$ cat src/rtl/mem_pkg.sv
// Shared definitions for the memory responder: default widths, FSM state
// encoding and the saturation limit used by the access counters.
package mem_pkg;

  localparam int unsigned DATA_W_DEF = 16;
  localparam int unsigned ADDR_W_DEF = 4;
  localparam int unsigned CNT_W      = 8;
  localparam logic [CNT_W-1:0] CNT_MAX = 8'hFF;

  // INIT fills the array with the init value; RUN serves accesses.
  typedef enum logic [0:0] {
    INIT = 1'b0,
    RUN  = 1'b1
  } state_e;

endpackage

$ cat src/rtl/mem_responder_sat_counter.sv
// Saturating up-counter with synchronous clear; holds at MAX instead of wrapping.
module sat_counter
  import mem_pkg::*;
#(
  parameter int unsigned      W   = CNT_W,
  parameter logic [W-1:0]     MAX = CNT_MAX
) (
  input  logic         i_clk,
  input  logic         i_clr,
  input  logic         i_inc,
  output logic [W-1:0] o_count
);

  logic [W-1:0] r_count;

  // Count qualified increments, clear has priority, stop once MAX is reached.
  always_ff @(posedge i_clk) begin
    if (i_clr) begin
      r_count <= '0;
    end else if (i_inc && (r_count != MAX)) begin
      r_count <= r_count + 1'b1;
    end else begin
      r_count <= r_count;
    end
  end

  assign o_count = r_count;

endmodule

$ cat src/rtl/mem_responder.sv
// Single-port memory responder: after reset the whole array is filled with
// INIT_VAL (one word per cycle), then reads/writes are served every cycle
// with registered read data. Accesses during fill are dropped and flagged.
module mem_responder
  import mem_pkg::*;
#(
  parameter int unsigned        DATA_W      = DATA_W_DEF,
  parameter int unsigned        ADDR_W      = ADDR_W_DEF,
  parameter logic [DATA_W-1:0]  INIT_VAL    = 16'h0000,
  parameter bit                 WRITE_FIRST = 1'b0
) (
  input  logic              clk,
  input  logic              rst,
  input  logic              ena,
  input  logic              wea,
  input  logic [ADDR_W-1:0] addra,
  input  logic [DATA_W-1:0] dina,
  output logic [DATA_W-1:0] douta,
  output logic              init_busy,
  output logic              acc_drop,
  output logic [CNT_W-1:0]  wr_count,
  output logic [CNT_W-1:0]  rd_count
);

  localparam int unsigned       DEPTH    = 1 << ADDR_W;
  localparam logic [ADDR_W-1:0] PTR_LAST = {ADDR_W{1'b1}};

  state_e              r_state;
  state_e              w_state_nxt;
  logic [ADDR_W-1:0]   r_ptr;
  logic [DATA_W-1:0]   r_mem [DEPTH];
  logic [DATA_W-1:0]   r_douta;
  logic                r_acc_drop;

  logic                w_in_init;
  logic                w_rd;
  logic                w_wr;
  logic                w_drop;
  logic                w_mem_we;
  logic [ADDR_W-1:0]   w_mem_addr;
  logic [DATA_W-1:0]   w_mem_din;
  logic [DATA_W-1:0]   w_rd_data;

  // Next-state logic: leave INIT right after the last word has been filled.
  always_comb begin
    w_state_nxt = r_state;
    case (r_state)
      INIT: begin
        if (r_ptr == PTR_LAST) begin
          w_state_nxt = RUN;
        end else begin
          w_state_nxt = INIT;
        end
      end
      RUN:     w_state_nxt = RUN;
      default: w_state_nxt = INIT;
    endcase
  end

  // Access decode and the single write port mux (fill pointer vs. user write).
  always_comb begin
    w_in_init  = (r_state == INIT);
    w_rd       = 1'b0;
    w_wr       = 1'b0;
    w_drop     = 1'b0;
    w_mem_we   = 1'b0;
    w_mem_addr = r_ptr;
    w_mem_din  = INIT_VAL;
    w_rd_data  = r_mem[addra];
    if (rst) begin
      w_mem_we = 1'b0;
    end else if (w_in_init) begin
      w_mem_we = 1'b1;
      w_drop   = ena;
    end else if (ena) begin
      w_rd       = ~wea;
      w_wr       = wea;
      w_mem_we   = wea;
      w_mem_addr = addra;
      w_mem_din  = dina;
    end else begin
      w_mem_we = 1'b0;
    end
  end

  // State register and fill pointer; reset restarts the full fill sequence.
  always_ff @(posedge clk) begin
    if (rst) begin
      r_state <= INIT;
      r_ptr   <= '0;
    end else if (r_state == INIT) begin
      r_state <= w_state_nxt;
      r_ptr   <= r_ptr + 1'b1;
    end else begin
      r_state <= w_state_nxt;
      r_ptr   <= r_ptr;
    end
  end

  // Storage array: one write port shared by the fill sequence and user writes.
  always_ff @(posedge clk) begin
    if (w_mem_we) begin
      r_mem[w_mem_addr] <= w_mem_din;
    end
  end

  // Registered read data; a write returns old or new data depending on mode.
  always_ff @(posedge clk) begin
    if (rst) begin
      r_douta <= '0;
    end else if (w_rd) begin
      r_douta <= w_rd_data;
    end else if (w_wr) begin
      r_douta <= WRITE_FIRST ? dina : w_rd_data;
    end else begin
      r_douta <= r_douta;
    end
  end

  // Sticky flag for accesses that arrived while the array was being filled.
  always_ff @(posedge clk) begin
    if (rst) begin
      r_acc_drop <= 1'b0;
    end else if (w_drop) begin
      r_acc_drop <= 1'b1;
    end else begin
      r_acc_drop <= r_acc_drop;
    end
  end

  sat_counter #(.W(CNT_W), .MAX(CNT_MAX)) u_wr_cnt (
    .i_clk   (clk),
    .i_clr   (rst),
    .i_inc   (w_wr),
    .o_count (wr_count)
  );

  sat_counter #(.W(CNT_W), .MAX(CNT_MAX)) u_rd_cnt (
    .i_clk   (clk),
    .i_clr   (rst),
    .i_inc   (w_rd),
    .o_count (rd_count)
  );

  assign douta     = r_douta;
  assign init_busy = (r_state == INIT);
  assign acc_drop  = r_acc_drop;

endmodule

$ cat config.mk
export PLATFORM = asap7
export DESIGN_NAME = mem_responder
export DESIGN_NICKNAME = d
export VERILOG_FILES = /design/src/rtl/mem_pkg.sv /design/src/rtl/mem_responder_sat_counter.sv /design/src/rtl/mem_responder.sv
export SDC_FILE = /design/constraint.sdc
export NUM_CORES = 1
export LEC_CHECK = 0
export ABC_AREA = 1
export CAP_MARGIN = 5
export CORE_MARGIN = 1.2
export CORE_UTILIZATION = 35
export CORNER = BC
export DETAILED_ROUTE_END_ITERATION = 8
export DONT_BUFFER_PORTS = 1
export GPL_TIMING_DRIVEN = 0
export PLACE_DENSITY = 0.53
export SLEW_MARGIN = 20
export SYNTH_ARGS = -nofsm -noshare
export SYNTH_HDL_FRONTEND = slang
export SYNTH_SLANG_ARGS = --single-unit
export TNS_END_PERCENT = 5
$ cat constraint.sdc
# times in ps, capacitances in fF
create_clock -name clk -period 240 [get_ports clk]
set_clock_uncertainty 5 [all_clocks]
set_input_delay 24 -clock clk [delete_from_list [all_inputs] [get_ports clk]]
set_output_delay 24 -clock clk [all_outputs]
set_load 5 [all_outputs]
Word level (Yosys, flattened, before mapping)
Memory sizes are Yosys's and may differ from the RTL's.
Cells that the tools add are included.
- add/subtract/negate cells: 3
- eq/ne operators: 3
- mux-type cells: 22
- bitwise operators: 2
- reductions and logical operators: 3
- operators with widths (kind ; number):
    $mux W16 ; 5
    $add A8 B1 Y8 const B ; 2
    $ne A8 B8 Y1 const B ; 2
    $mux W1 ; 13
    $mux W4 ; 3
    $add A4 B1 Y4 const B ; 1
    $eq A4 B4 Y1 const B ; 1
    $logic_and A1 B1 Y1 ; 2
    $not A1 Y1 ; 2
    $pmux W1 S2 ; 1
    $reduce_bool A2 Y1 ; 1
- register bits: 38
- bits in writable memories: 256
- memories: 1
- memories (memory ; depth ; width ; rd ports ; clocked after Yosys merged registers in ; write ports ; line ; RTL):
    r_mem ; 16 ; 16 ; 1 ; 0 ; 1 ; mem_responder.sv:31 ; logic [DATA_W-1:0] r_mem [DEPTH];

Depth between registers and ports, before layout
Gate-level depths: netlist (run 1).
- depth after elaboration: 5
- mapped depth: 11
- mapped depth without buffers: 8

By module
From an unflattened synthesis (run 1), not the netlist that was laid out.
- cells, all modules: 2195
- area total of the unflattened synthesis: 279.776 um^2
- modules (own cells, without submodules) (module ; instances ; cells an instance ; area each (um^2)):
    mem_responder ; 1 ; 2073 ; 264.992
    sat_counter ; 2 ; 61 ; 7.392

Worst setup path after synthesis (run 1)
Ideal clock, no wire load.
- path type: register -> register
- from: register r_state
- to: memory r_mem[13][15] in the netlist's numbering
- library setup time: 15.4 ps
- data arrival time: 226.5 ps
- setup slack: -6.9 ps
- cell stages (with the launch flop): 12
- path buffers: 4
- clock period less this slack: 246.9 ps
- path through: DFFHQNx1 -> BUFx6f -> NOR2x2 -> NAND2x2 -> BUFx6f -> NAND2x1 -> OAI21x1 -> NAND2x2 -> BUFx6f -> BUFx6f -> NOR3x1 -> NOR2x1
- longest elaborated chain between the ends: 4
- ends and longest elaborated chain (what ; line ; RTL):
    start: declaration ; mem_responder.sv:28 ; state_e r_state;
    start signal: assignment ; mem_responder.sv:92 ; r_state <= w_state_nxt;
    start signal: assignment ; mem_responder.sv:95 ; r_state <= w_state_nxt;
    $mux W1 ; mem_responder.sv:72 ; end else if (w_in_init) begin
    $mux W1 ; mem_responder.sv:70 ; if (rst) begin
    $mux W1 ; mem_responder.sv:102 ; if (w_mem_we) begin
    $mux W1 (implied by the code) ; mem_responder.sv:103 ; r_mem[w_mem_addr] <= w_mem_din;
    end: declaration ; mem_responder.sv:31 ;
Several ways; a longest one is shown, not always the timed one.

Worst setup path in the final report (run 1)
- from: register r_state
- to: memory r_mem[12][8] in the netlist's numbering
The elaborated chain is that of the path after synthesis.

==> results of run 1 <==
==> power breakdown <==
| group | total (W) | switching (W) | internal (W) |
|---|---|---|---|
| clock | 0.00160 | 0.000733 | 0.000865 |
| sequential | 0.00245 | 0.000121 | 0.00233 |
| combinational | 0.00133 | 0.000851 | 0.000482 |
==> path summary, 6_finish.rpt <==
path,slack [ps],to
worst min-delay path,0.8,r_mem[3][7]$_DFFE_PP_
worst max register to register,-24,r_mem[12][8]$_DFFE_PP_
worst max-delay path,-24,r_mem[12][8]$_DFFE_PP_
worst min register to register,31,u_wr_cnt.o_count[1]$_SDFFE_PP0P_
==> state kept, by name, indices dropped and copies added (netlist names) <==
name / count
r_mem: 256
douta: 16
u_rd_cnt.o_count: 8
u_wr_cnt.o_count: 8
r_ptr: 4
acc_drop: 1
r_state: 1
==> tightest hold or removal path: stages <==
cell	delay, ps
BUFx2	11
AND3x1	11
BUFx2	23
NOR3x1	13
NOR2x1	8
==> repair_timing <==
action	CTS	global route
setup buffers	9	12
pin swaps	22	6
gates resized for setup	155	23
hold endpoints to repair	130	0
hold buffers	45	0
gates cloned	8	7
endpoints found under the setup margin	274	269
==> area by class of cell <==
type	count	area share, %
timing repair buffer	81	2.55
multi-input combinational	1379	50.9
sequential	294	27.8
buffer	200	9.35
tap	258	2.44
inverter	314	4.53
clock buffer	25	2.33
clock inverter	7	0.184
==> per-layer routing <==
layer | GRT usage, % | vias up
M7 | 0 | -
M6 | 0 | 0
M5 | 1.22 | 0
M4 | 1.65 | 102
M3 | 20.0 | 903
M2 | 25.4 | 11100
M1 | - | 7131
==> Yosys cell counts, drive strengths merged <==
cell,n
AND2,33
AND3,21
AO21,34
AOI21,379
AOI211,1
BUF,200
DFFHQN,294
INV,314
NAND2,179
NAND3,4
NOR2,285
NOR3,267
OA21,71
OAI21,94
OR2,2
OR3,2
OR4,1
XOR2,6
==> stage by stage <==
stage,utilization [%],power (W),worst slack (ps),std cells
after floorplan,-,0.00361,-2.65,2187
after global placement,36.6,0.00376,-40.6,2445
after detailed placement,36.6,0.00377,-40.2,2445
after CTS,39.2,0.00538,-22.1,2539
after global routing,39.6,0.00552,-27.3,2558
final,39.6,0.00538,-24.4,2558
==> logic make-up (layout without fill, tap and decap cells) <==
group	after synthesis	count (layout)	synth area share, %
AO/OA/AOI/OAI	579	579	23.6
flip-flops	294	294	30.9
AND/OR/NAND/NOR	794	794	32.5
buffers and inverters	514	627	12.7
XOR/XNOR	6	6	0.347
==> key figures, run 1 <==
STA
  • Total negative slack: -4071 ps
  • Hold slack: 0.766 ps
  • RSZ-0062 raised after global routing: yes
  • Worst-Margin Slew: 96.4 ps
  • Worst slew margin: 69.9%
  • Count of pins over their slew limit: 0
  • Final hold violation count: 0
  • Crit share post-route: 110%
  • Setup-failing EPs final: 265
  • Worst setup margin: -24.4 ps
  • Min Tclk post-route: 264 ps
  • Fmax: 3780 MHz

GRT
  • First-pass GRT wire length: 11.0 mm
  • Vias in the first global route: 16.5k
  • Largest net degree at the start of global routing: 24
  • Gr ovfl total: 0
  • Gr usage total: 9.98%

Routing
  • Via count: 19.3k
  • M4 WL post-DR: 594 um
  • Final ANT Viol Nets: 0
  • Final wirelength: 7.95 mm
  • DR WL/cell: 3.11 um
  • DR pass1 iterations: 4
  • Detail Route M3 WL: 3.76 mm
  • DRT M2 WL: 3.44 mm
  • Routed vias/inst: 7.54
  • Iteration-0 DRC count of the detailed router: 253
  • Max Used Layer: M5
  • DRC errors left: 0

Power and ir drop
  • Worst vdd ir: 8.83 mV
  • PwrDens: 17400 mW/mm^2
  • Leakage power: 198 nW

Yosys
  • Avg Cell Area, Syn: 0.127 sq um
  • Share of the synthesized area in the top cell type: 30.9%
  • Cell count after synthesis: 2187
  • Yosys warns: 1
  • Synth area leader: DFFHQNx1
  • Synth cell types: 29
  • Flop and latch count out of synthesis: 294
  • Sequential element share of the synthesized area: 30.9%
  • Synth top area cells: DFFHQNx1 31%, AOI21x1 16%, NOR3x1 15%
  • Post-Syn Area: 277 sq um
  • Post-Syn Nets: 2211

Finish
  • Share of cells above drive strength 1: 19.7%
  • P&R area growth vs syn: 11.3%
  • Filler instances: 3698
  • Nets: 2312
  • Multi-input gate area: 157 sq um
  • Final Cell Area: 309 sq um
  • FF+latch area: 85.7 sq um
  • Most frequent cells in the layout: 379 x AOI21x1, 305 x INVx1, 293 x DFFHQNx1, 281 x NOR2x1, 265 x NOR3x1
  • Ant. Diodes: 0
  • Most common cell after layout, fill and taps aside: AOI21x1

Setup path
  • Critical path type: reg -> reg
  • Crit path DAT: 317 ps
  • WP data required: 292 ps
  • Instance count on the critical path: 11
  • CP Launch Point: r_state$_SDFF_PP0_
  • Start of the worst register-to-register path: r_state$_SDFF_PP0_
  • CP peak stage delay: 56 ps
  • Most frequent CP cell: NAND2x2
  • Slowest-stage cell, CP: DFFHQNx2
  • Crit start category: flip-flop
  • Crit. End Element: flip-flop
  • Crit path buffers/inverters: 4
  • CP Max Fanout: 7
  • Largest delay share family, worst path: simple AND/OR/NAND/NOR gates
  • Reg2Reg Depth: 11
  • CP Cell Sequence: BUFx6f > NOR2x2 > NAND2x2 > BUFx6f > NAND2x2 > OAI21x1 > NAND2x2 > BUFx12f > BUFx12f > NOR3x1 > NOR2x1

Min path
  • Min-delay worst type: in -> reg
  • Hold path cells: 5
  • Hold_sp: dina[7]

Clock network
  • CTS tree: done
  • Clk sinks: 294
  • Max clock buf depth: 3
  • Worst-path clk slew: 17 ps
  • Clock Latency Late Sink: 73 ps
  • Clock root cell: BUFx8
  • Num CTS Buffers: 18
  • # H-tree levels: 1

Floorplan
  • Starting Density: 35.5%
  • Total core area: 781 sq um
  • Die X: 30.6 um
  • Total die area: 934 sq um
  • Row cnt: 103
  • Die height: 30.6 um
  • I/O pins: 58

Place
  • PortBufs: 0
  • Gpl congestion: 0.615
  • Placed Area: 286 sq um
  • DP HPWL: 5.80 mm

Run status
  • Failing checks: negative setup slack
  • Status: finished with violations

Flow run
  • # Max-Cap Violations: 0
Power figures use the tool's default switching activity.
==> inputs of run 2 (changes only) <==
Settings changed: GPL_TIMING_DRIVEN 0 to 1.
==> run 2 against run 1 <==
The run ends with max-slew violations, negative setup slack unresolved. Hold slack gained 1.5 ps. Cell count shrank 2.9%. Clock power shrank 5%. Critical path type is now in -> reg.
==> key figures, run 2 (synthesis gave the netlist of run 1 again) <==
Setup path
  • CP peak stage delay: 66 ps (+10 ps)
  • CP Max Fanout: 106 (+99)
  • Crit. End Element: flip-flop
  • Start of the worst register-to-register path: r_state$_SDFF_PP0_
  • Reg2Reg Depth: 11 (unchanged)
  • Slowest-stage cell, CP: NAND2x1
  • Crit path DAT: 340 ps (+23 ps)
  • Crit path buffers/inverters: 2 (-2)
  • R2r setup slk: -6 ps (+19 ps)
  • WP data required: 296 ps (+4 ps)
  • Critical path type: in -> reg
  • CP Cell Sequence: NAND2x1 > AO21x1 > AOI21x1 > OAI21x1 > BUFx2 > AOI21x1 > BUFx2
  • Worst reg2reg path endpoint: r_mem[1][1]$_DFFE_PP_
  • Largest delay share family, worst path: simple AND/OR/NAND/NOR gates
  • Crit start category: input pin

Finish
  • Biggest register: r_mem
  • P&R area growth vs syn: 7.99%
  • Post-Layout Cell Count: 2484 (-2.9%)
  • Final design utilization: 38.4% (-1.2 points)
  • Ant. Diodes: 0 (unchanged)
  • Share of cells above drive strength 1: 17.4% (-2.3 points)
  • Most frequent cells in the layout: 379 x AOI21x1, 304 x INVx1, 293 x DFFHQNx1, 284 x NOR2x1, 256 x NOR3x1
  • Max reg flops: 256 (unchanged)
  • Most common cell after layout, fill and taps aside: AOI21x1
  • Nets: 2241 (-3.1%)

GRT
  • Gr usage total: 8.42% (-1.6 points)
  • First-pass GRT wire length: 9.74 mm (-12%)
  • Largest net degree at the start of global routing: 107 (+350%)
  • Gr ovfl total: 0 (unchanged)
  • Vias in the first global route: 16.0k (-2.8%)

Place
  • Gpl congestion: 0.544 (-11%)
  • PortBufs: 0 (unchanged)
  • Pre-CTS setup slack: -1.54 ps (+38.7 ps)
  • Post-Place Cells: 2394 (-2.1%)
  • DP HPWL: 4.17 mm (-28%)

Clock network
  • CTS tree: done
  • Clock root cell: BUFx8
  • Max clock buf depth: 3 (unchanged)
  • Clk sinks: 294 (unchanged)
  • Worst-path clk slew: 17 ps (about the same)
  • # H-tree levels: 1 (unchanged)
  • Clock Latency Late Sink: 69 ps (-5 ps)
  • Num CTS Buffers: 18 (unchanged)

STA
  • Setup-failing EPs final: 71 (-73%)
  • Fmax: 3520 MHz (-6.9%)
  • Worst-Margin Slew: 527 ps (+431 ps)
  • Worst slew margin: -64.7% (-130 points)
  • Crit share post-route: 118% (+8.1 points)
  • Final hold violation count: 0 (unchanged)
  • RSZ-0062 raised after global routing: yes
  • Count of pins over their slew limit: 82 (+82)
  • Min Tclk post-route: 284 ps (+19.5 ps)
  • Worst setup margin: -44.0 ps (-19.5 ps)

Power and ir drop
  • Leakage power: 185 nW (-6.4%)
  • Worst vdd ir: 8.22 mV (-6.9%)
  • PwrDens: 17400 mW/mm^2 (-0.33%)

Min path
  • WHS Endpoint: r_mem[0][12]$_DFFE_PP_
  • Hold_sp: dina[12]
  • Min-delay worst type: in -> reg
  • Hold path cells: 4 (-1)

Floorplan
  • I/O pins: 58 (unchanged)
  • Die X: 30.6 um (unchanged)
  • Total die area: 934 sq um (unchanged)
  • Row cnt: 103 (unchanged)
  • Starting Density: 35.5% (unchanged)
  • Total core area: 781 sq um (unchanged)
  • Die height: 30.6 um (unchanged)

Routing
  • Routed vias/inst: 7.29 (-3.2%)
  • Iteration-0 DRC count of the detailed router: 162 (-36%)
  • DRC errors left: 0 (unchanged)
  • Final ANT Viol Nets: 0 (unchanged)
  • DR WL/cell: 2.69 um (-13%)
  • Final wirelength: 6.68 mm (-16%)
  • Via count: 18.1k (-6.0%)
  • DR pass1 iterations: 4 (unchanged)

Flow run
  • # Max-Cap Violations: 0 (unchanged)

Run status
  • Status: finished with violations
  • Failing checks: max-slew violations, negative setup slack
## run 2: cell count changes in the layout (fill, tap and decap cells not counted), sizes merged
| cell | delta |
|---|---|
| NAND2 | +1 |
| INV | -5 |
| BUF | -70 |
## run 2: final cells by class
| class | count | area, sq um |
|---|---|---|
| sequential | 294 | 85.7 |
| multi-input combinational | 1380 | 158 |
| clock buffer | 27 | 7.01 |
| fill | 3674 | 481 |
| timing repair buffer | 209 | 26.9 |
| tap | 258 | 7.52 |
| inverter | 314 | 14.0 |
| clock inverter | 2 | 0.175 |
## run 2: worst max-delay path by stage
stage	from	end	slack, ps	cells past startpoint
floorplan	r_state$_SDFF_PP0_	r_mem[10][5]$_DFFE_PP_	-3	11
global placement	r_state$_SDFF_PP0_	r_mem[0][3]$_DFFE_PP_	-0.1	10
detailed placement	r_state$_SDFF_PP0_	r_mem[12][0]$_DFFE_PP_	-2	9
CTS	r_state$_SDFF_PP0_	r_mem[5][14]$_DFFE_PP_	2	10
global route	addra[0]	douta[15]$_SDFFE_PP0P_	-40	7
finish	addra[0]	douta[15]$_SDFFE_PP0P_	-44	7
## run 2: repair_timing
action | CTS | global route
endpoints found under the hold margin | 205 | 0
gates cloned | 0 | 5
hold buffers | 40 | 0
setup endpoints to repair | 2 | 198
setup buffers | 4 | 12
pin swaps | 1 | 12
gates resized for setup | 0 | 61
## run 2: per-stage QoR
step	setup TNS [ps]	cell area [sq um]	total power, W	hold WS (ps)
2_1_floorplan	-301	278	0.00361	30.2
3_3_place_gp	-0.0951	283	0.00366	18.0
3_5_place_dp	-10.7	283	0.00368	17.1
4_1_cts	0	294	0.00520	0.0253
5_1_grt	-1078	300	0.00534	1.13
6_report	-307	300	0.00520	2.26
## run 2: routing by layer
layer | vias up | wire length [um] | GRT usage, %
M7 | - | 0 | 0
M6 | 0 | 0 | 0
M5 | 0 | 117 | 0.946
M4 | 82 | 458 | 1.40
M3 | 678 | 3190 | 16.9
M2 | 10400 | 2920 | 21.5
M1 | 6979 | - | -
## run 2: worst register-to-register path, delay by kind of cell (launching register included)
kind	cells	stage delay, ps
AO/OA/AOI/OAI	1	15
buffers and inverters	5	86
flip-flops	1	47
AND/OR/NAND/NOR	5	86
## run 2: report_power, final
group          total (W)  internal (W)  switching [W]
Combinational    0.00124      0.000455       0.000785
Sequential       0.00244       0.00233       0.000114
Clock            0.00152      0.000817       0.000699
Total            0.00520       0.00360        0.00160
==> inputs of run 3 (changes only) <==
Settings changed: SKIP_LAST_GASP set to 1.
==> run 3 against run 2 <==
The run still ends with max-slew violations, negative setup slack unresolved. Critical path depth unchanged. Cell count unchanged. Combinational power barely moved. Via count about the same. First-iteration DRC count rose by 9.9%. Highest routed layer unchanged.
==> key figures, run 3 (synthesis gave the netlist of run 1 again) <==
Setup path
  • WP data required: 296 ps (about the same)
  • Crit. End Element: flip-flop
  • Worst reg2reg path endpoint: r_mem[13][14]$_DFFE_PP_
  • R2r setup slk: -7 ps (about the same)
  • Critical path type: in -> reg
  • Start of the worst register-to-register path: r_state$_SDFF_PP0_
  • CP Max Fanout: 106 (unchanged)
  • Reg2Reg Depth: 11 (unchanged)
  • Crit start category: input pin
  • Crit path DAT: 343 ps (+2 ps)

Place
  • Pre-CTS setup slack: -1.54 ps (unchanged)
  • Gpl congestion: 0.544 (unchanged)
  • DP HPWL: 4.17 mm (unchanged)
  • Post-Place Cells: 2394 (unchanged)
  • PortBufs: 0 (unchanged)

Run status
  • Failing checks: max-slew violations, negative setup slack
  • Status: finished with violations

STA
  • Worst-Margin Slew: 533 ps (+5.78 ps)
  • Worst slew margin: -66.5% (-1.8 points)
  • Setup-failing EPs final: 120 (+69%)
  • Count of pins over their slew limit: 82 (unchanged)
  • Final hold violation count: 0 (unchanged)
  • Min Tclk post-route: 286 ps (+2.42 ps)
  • RSZ-0062 raised after global routing: yes
  • Worst setup margin: -46.4 ps (-2.42 ps)
  • Fmax: 3490 MHz (-0.84%)
  • Hold slack: 2.57 ps (+0.307 ps)
  • Crit share post-route: 119% (+1.0 points)

Finish
  • Filler instances: 3675 (+0.027%)
  • Final design utilization: 38.2% (-0.13 points)
  • P&R area growth vs syn: 7.62%
  • Nets: 2241 (unchanged)
  • Ant. Diodes: 0 (unchanged)
  • Most frequent cells in the layout: 379 x AOI21x1, 304 x INVx1, 293 x DFFHQNx1, 284 x NOR2x1, 259 x NOR3x1
  • Share of cells above drive strength 1: 17.3% (-0.13 points)
  • Max reg flops: 256 (unchanged)
  • Biggest register: r_mem
  • Post-Layout Cell Count: 2484 (unchanged)
  • Most common cell after layout, fill and taps aside: AOI21x1

Power and ir drop
  • PwrDens: 17400 mW/mm^2 (+0.27%)
  • Share of power burned in registers: 47.0% (about the same)
  • Sw Pwr: 0.00160 W (-0.11%)
  • Worst vdd ir: 8.24 mV (+0.19%)
  • Sw Ratio: 30.7% (about the same)
  • Leakage power: 184 nW (-0.69%)
  • Cell Int Power: 0.00360 W (about the same)
  • Combinational Power Share: 23.8% (about the same)
  • Share of total power in the clock network: 29.2% (about the same)

Routing
  • DR pass1 iterations: 4 (unchanged)
  • Final ANT Viol Nets: 0 (unchanged)
  • Iteration-0 DRC count of the detailed router: 178 (+9.9%)
  • DRC errors left: 0 (unchanged)
  • DR WL/cell: 2.69 um (about the same)
  • Routed vias/inst: 7.30 (about the same)
  • Final wirelength: 6.68 mm (about the same)
  • Via count: 18.1k (+0.061%)

Min path
  • Min-delay worst type: in -> reg
  • Hold_sp: dina[12]
  • Hold path cells: 4 (unchanged)
  • WHS Endpoint: r_mem[0][12]$_DFFE_PP_

GRT
  • First-pass GRT wire length: 9.74 mm (unchanged)
  • Largest net degree at the start of global routing: 107 (unchanged)
  • Gr ovfl total: 0 (unchanged)
  • Gr usage total: 8.42% (unchanged)
  • Vias in the first global route: 16.0k (unchanged)

Floorplan
  • Total die area: 934 sq um (unchanged)
  • Die height: 30.6 um (unchanged)
  • Row cnt: 103 (unchanged)
  • Die X: 30.6 um (unchanged)
  • Starting Density: 35.5% (unchanged)
  • Total core area: 781 sq um (unchanged)
  • I/O pins: 58 (unchanged)

Clock network
  • Clock root cell: BUFx8
  • Worst-path clk slew: 17 ps (about the same)
  • CTS tree: done
  • # H-tree levels: 1 (unchanged)
  • Clk sinks: 294 (unchanged)
  • Clock Latency Late Sink: 69 ps (about the same)
  • Num CTS Buffers: 18 (unchanged)
  • Max clock buf depth: 3 (unchanged)

Flow run
  • # Max-Cap Violations: 0 (unchanged)
## run 3: stage by stage
| step | TNS, ps | total power [W] | area (sq um) |
|---|---|---|---|
| final | -464 | 0.00520 | 299 |
| after global routing | -1531 | 0.00534 | 299 |
| after CTS | 0 | 0.00520 | 294 |
| after detailed placement | -10.7 | 0.00368 | 283 |
| after global placement | -0.0951 | 0.00366 | 283 |
| after floorplan | -301 | 0.00361 | 278 |
## run 3: power by group through the flow
| stage | clock network [W] | registers [W] | logic [W] |
|---|---|---|---|
| after floorplan | 0 | 0.00249 | 0.00111 |
| after global placement | 0 | 0.00250 | 0.00116 |
| after detailed placement | 0 | 0.00250 | 0.00117 |
| after CTS | 0.00154 | 0.00245 | 0.00121 |
| after global routing | 0.00158 | 0.00245 | 0.00130 |
| final | 0.00152 | 0.00244 | 0.00124 |
## run 3: how the worst max path moves through the flow
stage | startpoint | end | slack, ps | cells after the start
global route | addra[0] | douta[15]$_SDFFE_PP0P_ | -41 | 7
global placement | r_state$_SDFF_PP0_ | r_mem[0][3]$_DFFE_PP_ | -0.1 | 10
CTS | r_state$_SDFF_PP0_ | r_mem[5][14]$_DFFE_PP_ | 2 | 10
detailed placement | r_state$_SDFF_PP0_ | r_mem[12][0]$_DFFE_PP_ | -2 | 9
finish | addra[0] | douta[15]$_SDFFE_PP0P_ | -46 | 7
floorplan | r_state$_SDFF_PP0_ | r_mem[10][5]$_DFFE_PP_ | -3 | 11
## run 3: layout make-up
class,instances,area (sq um),area share (%)
timing repair buffer,209,26.2,8.79
sequential,294,85.7,28.7
multi-input combinational,1380,158,52.9
clock inverter,2,0.175,0.0586
clock buffer,27,7.01,2.35
inverter,314,14.0,4.68
tap,258,7.52,2.52
## run 3: timing repair
item | 4_1_cts | 5_1_grt
setup endpoints to repair | 2 | 198
pin swaps | 1 | 9
gates cloned | 0 | 5
hold endpoints to repair | 205 | 0
hold buffers | 40 | 0
setup buffers | 4 | 12
resized for setup | 0 | 38
## run 3: layer usage
layer	GRT usage (%)	vias to the layer above	routed length [um]
M3	16.9	692	3190
M2	21.5	10400	2920
M7	0	-	0
M5	0.946	0	120
M6	0	0	0
M1	-	6982	-
M4	1.40	86	456
## run 3: worst max-delay path, stage by stage
cell	delay [ps]
NAND2x1	66
AO21x1	24
AOI21x1	10
OAI21x1	11
BUFx2	18
AOI21x1	7
BUFx2	15
